<file path="config.mk">
export PLATFORM = ihp-sg13g2
export DESIGN_NAME = issue_sched
export DESIGN_NICKNAME = d
export VERILOG_FILES = /design/src/rtl/issue_sched.sv
export SDC_FILE = /design/constraint.sdc
export NUM_CORES = 2
export LEC_CHECK = 0
export ABC_CLOCK_PERIOD_IN_PS = 2900
export BUFFER_PORTS_ARGS = -buffer_cell sg13g2_buf_2
export CORE_UTILIZATION = 55
export DETAILED_ROUTE_END_ITERATION = 10
export PLACE_DENSITY = 0.91
export SLEW_MARGIN = 25
export SYNTH_ARGS = -nofsm -noshare
export SYNTH_HDL_FRONTEND = slang
export SYNTH_SLANG_ARGS = --single-unit
</file>
<file path="constraint.sdc">
create_clock -name clock -period 2.9 [get_ports clock]
set_input_delay 0.435 -clock clock [delete_from_list [all_inputs] [get_ports clock]]
set_output_delay 0.435 -clock clock [all_outputs]
set_load 0.02 [all_outputs]
</file>
<file path="src/rtl/issue_sched.sv">
// In-order issue scheduler: scans a head-of-queue window and dispatches ready
// instructions to class-matched execution ports with registered valid/ready outputs.
module issue_sched #(
  parameter int WINDOW    = 4,
  parameter int PORTS     = 4,
  parameter int DATA_W    = 32,
  parameter int ROB_IDX_W = 4,
  parameter int INSN_W    = 64,
  parameter logic [PORTS*4-1:0] PORT_CLASS = 16'b0011_0001_0100_1000
) (
  input  logic                          clock,
  input  logic                          reset,
  input  logic                          flush,
  input  logic [WINDOW-1:0]             win_valid,
  input  logic [WINDOW*4-1:0]           win_class,
  input  logic [WINDOW-1:0]             win_ops_ready,
  input  logic [WINDOW*DATA_W-1:0]      win_a,
  input  logic [WINDOW*DATA_W-1:0]      win_b,
  input  logic [WINDOW*ROB_IDX_W-1:0]   win_slot,
  input  logic [WINDOW*INSN_W-1:0]      win_insn,
  output logic [$clog2(WINDOW+1)-1:0]   consumed,
  output logic [PORTS-1:0]              port_valid,
  input  logic [PORTS-1:0]              port_ready,
  output logic [PORTS*DATA_W-1:0]       port_a,
  output logic [PORTS*DATA_W-1:0]       port_b,
  output logic [PORTS*ROB_IDX_W-1:0]    port_slot,
  output logic [PORTS*INSN_W-1:0]       port_insn,
  output logic [15:0]                   stall_cycles
);

  localparam int CNT_W = $clog2(WINDOW + 1);
  localparam int IDX_W = $clog2(WINDOW);

  logic [PORTS-1:0]  free;
  logic [PORTS-1:0]  claim;
  logic [IDX_W-1:0]  src [PORTS];
  logic [WINDOW-1:0] next_valid;
  logic              stop;
  logic              found;
  logic [3:0]        cls;

  assign free       = ~port_valid | port_ready;
  // next_valid[i] is win_valid[i+1]; the top entry never has a delay slot.
  assign next_valid = {1'b0, win_valid[WINDOW-1:1]};

  // NOTE: every variable gets a default at the top so no path leaves a latch;
  // blocking assignments here are intentional, later iterations see earlier claims.
  always_comb begin
    claim    = '0;
    consumed = '0;
    stop     = reset | flush;
    found    = 1'b0;
    cls      = '0;
    for (int p = 0; p < PORTS; p++) src[p] = '0;
    for (int i = 0; i < WINDOW; i++) begin
      cls = win_class[i*4 +: 4];
      if (!stop) begin
        if (!win_valid[i] || !win_ops_ready[i] || cls == 4'd0 ||
            (cls & (cls - 4'd1)) != 4'd0) begin
          stop = 1'b1;
        end else if (cls[3] && !next_valid[i]) begin
          stop = 1'b1;
        end else begin
          found = 1'b0;
          for (int p = 0; p < PORTS; p++) begin
            if (!found && free[p] && !claim[p] && (PORT_CLASS[p*4 +: 4] & cls) != 4'd0) begin
              claim[p] = 1'b1;
              src[p]   = IDX_W'(i);
              found    = 1'b1;
            end
          end
          if (found) consumed = consumed + CNT_W'(1);
          else       stop     = 1'b1;
        end
      end
    end
  end

  // NOTE: payload registers are reset too, because the ports must read zero
  // after reset; sequential state uses non-blocking assignments only.
  always_ff @(posedge clock) begin
    if (reset) begin
      port_valid <= '0;
      port_a     <= '0;
      port_b     <= '0;
      port_slot  <= '0;
      port_insn  <= '0;
    end else begin
      for (int p = 0; p < PORTS; p++) begin
        if (flush) begin
          port_valid[p] <= 1'b0;
        end else if (claim[p]) begin
          port_valid[p]                       <= 1'b1;
          port_a[p*DATA_W +: DATA_W]          <= win_a[src[p]*DATA_W +: DATA_W];
          port_b[p*DATA_W +: DATA_W]          <= win_b[src[p]*DATA_W +: DATA_W];
          port_slot[p*ROB_IDX_W +: ROB_IDX_W] <= win_slot[src[p]*ROB_IDX_W +: ROB_IDX_W];
          port_insn[p*INSN_W +: INSN_W]       <= win_insn[src[p]*INSN_W +: INSN_W];
        end else if (port_ready[p]) begin
          port_valid[p] <= 1'b0;
        end
      end
    end
  end

  always_ff @(posedge clock) begin
    if (reset) begin
      stall_cycles <= '0;
    end else if (win_valid[0] && consumed == '0 && !flush && stall_cycles != 16'hFFFF) begin
      stall_cycles <= stall_cycles + 16'd1;
    end
  end

endmodule
</file>
==> out/metrics.csv <==
metric;value;unit
run_status;finished with violations;
failed_checks;max-fanout violations, negative setup slack;
hold_slack;0.280;ns
place_inst;6703;
io_buffers;1109;
io_pins;1110;
layout.cells.non_filler;6821;
clk_latency;0.34;ns
arrival;2.48;ns
cts_buffers;86;
relSlewSlack;77.7;%
cts_buffer_depth;3;
cts_tree;built;
synth.largest_area_cell;dfrbpq_1;
ys_warn_count;1;
grtUsageTotal;22.3;%
clock_sinks;548;
crit_path_start_kind;input port;
fillCellCount;5320;
drtPass1Iterations;5;
synth_area;0.0678;mm^2
final_nets;7369;
fp.dieH;386;um
yosysMostFrequentCell;dfrbpq_1;
synth_area_leaders;dfrbpq_1, a221oi_1, o21ai_1, nand2_1, a22oi_1;
finalPower;0.0190;W
grt_pass1_wl;374000;um
syn_inst;4881;
avgSynthCellArea;13.9;um^2
place_area;0.0823;mm^2
cap_violations;0;
area_growth;28.1;%
grt_max_degree;17;
coreArea;0.122;mm^2
yosysSeqAreaShare;39.6;%
yosysTopAreaCellShare;39.6;%
leakagePower;2870;nW
synthTopCellsByCount;dfrbpq_1, nand2_1, a221oi_1, o21ai_1, inv_1;
worstSetupEndpointType;output port;
tightest_slew;0.558;ns
cp_data_required_time;2.47;ns
routed_wl;268000;um
ys_ff_latch;548;
fin_util;71.3;%
layout-drive-gt1-share;21.4;%
period_minus_slack;2.92;ns
drv_slew;0;
power.density;218;mW/mm^2
routabilityCongestion;0.668;
drt_iter0_drc;6433;
start_util;55.6;%
setup_ws;-0.0172;ns
worstSetupPathType;input port to output port;
hold_viol;0;
overflow;0;
vias;48646;
routedWlPerCell;39.4;um
ant_nets;0;
hp-class;register to register;
worstPathMaxFanout;8;
viasPerCell;7.13;
setup_violations;1;
clk_transition_reported_paths;0.03;ns
die_w;386;um
drcViolationCount;0;
skew;0.00755;ns
antenna_found_initial;1;
root_buffer;buf_16;
fin_crit_sh;101;%
peakVddDrop;0.00709;V
drv_fanout;1;
grt_pass1_vias;44470;
synth_ff_type;dfrbpq_1;
dp_hpwl;218000;um
ctsHoldBuffers;0;
clock.fmax;0.343;GHz
synth_cell_type_count;37;
dieArea;0.149;mm^2
placementRows;92;
nWellTaps;0;
postLayoutCellArea;0.0869;mm^2
htree_num_levels;4;
critical path: stages:
cell      delay [ns]
buf_2           0.10
nand3b_1        0.11
a21o_1          0.14
a221oi_1        0.15
buf_2           0.12
nand3_1         0.19
nor3_1          0.21
o21ai_1         0.10
buf_2           0.15
or2_1           0.13
a221oi_1        0.20
a21oi_2         0.12
a221oi_1        0.17
buf_2           0.15
registers in the layout, summed over array words and instances, names as in the netlist:
| signal | flops |
|---|---|
| port_slot | 16 |
| stall_cycles | 16 |
| port_insn | 256 |
| port_b | 128 |
| port_valid | 4 |
| port_a | 128 |
layout make-up:
cell class	count	area (um^2)	share of cell area, %
Antenna cell	1	5.44	0.00627
Clock buffer	97	4400	5.07
Clock inverter	1	10.9	0.0125
Inverter	484	2630	3.03
Multi-Input combinational cell	3196	31500	36.2
Sequential cell	548	26800	30.9
Tie cell	548	3980	4.58
Timing Repair Buffer	1946	17500	20.2
where the power goes:
part / internal [W] / switching (W)
logic: 0.000399 / 0.000830
clock network: 0.00486 / 0.00257
registers: 0.0103 / 0.0000159
total: 0.0155 / 0.00342
final timing paths:
| path | slack (ns) | endpoint | startpoint | cells after the start |
|---|---|---|---|---|
| max reg2reg | 0.16 | port_insn[11] | port_valid[1] | 14 |
| max | -0.02 | consumed[1] | win_class[4] | 14 |
| min reg2reg | 0.28 | port_b[1] | port_b[1] | 2 |
| min | 0.28 | port_b[1] | port_b[1] | 2 |
layout by cell type (no fill, tap or decap), types with 3 or more instances in the layout:
cell and count:
buf_8 45, nor4_2 5, buf_16 99, nor2_1 306, or4_1 4, and2_1 129, nand2_2 4, a21oi_2 4
nand2b_1 139, nor2b_1 203, nor4_1 7, buf_2 1248, nor2_2 5, nand4_1 140, inv_1 484, a21oi_1 88
and3_1 5, tiehi 548, nor3_2 3, dfrbpq_1 548, a21o_1 10, buf_1 608, nand2_1 541, a221oi_1 533
a22oi_1 267, or2_1 15, xor2_1 10, or3_1 3, nand3b_1 4, nand3_1 156, xnor2_1 5, buf_4 43
o21ai_1 518, nor3_1 83
cell families (layout without fill, tap and decap cells):
family | Yosys count | in the layout | synth area share (%)
DFF | 548 | 548 | 39.6
muxes | 2 | 2 | 0.0535
buffers and inverters | 1136 | 2528 | 14.0
xor gates and xnor gates | 15 | 15 | 0.321
other | 1 | 549 | 0.0107
AOI/OAI and AO/OA | 1421 | 1421 | 24.1
and+or+nand+nor | 1758 | 1758 | 21.9
what timing repair did:
item | CTS | global route
pin swaps | 2 | 14
setup buffers | 2 | 17
gates resized for setup | 0 | 6
endpoints found under the hold margin | 0 | 0
endpoints found under the setup margin | 2 | 20
layer usage:
metal | vias to the layer above | track usage (%) | routed length [um]
Metal5 | - | 0.869 | 4930
Metal4 | 431 | 6.17 | 45600
Metal3 | 5473 | 33.8 | 112000
Metal2 | 21868 | 50.2 | 106000
Metal1 | 20874 | - | -
stage by stage:
step                worst slack [ns]  setup TNS [ns]
floorplan                      0.293               0
global placement             -0.0665          -0.848
detailed placement            -0.202          -11.36
CTS                           0.0208               0
global route                  -0.142          -0.323
finish                       -0.0172         -0.0172
Power figures use the tool's default switching activity.
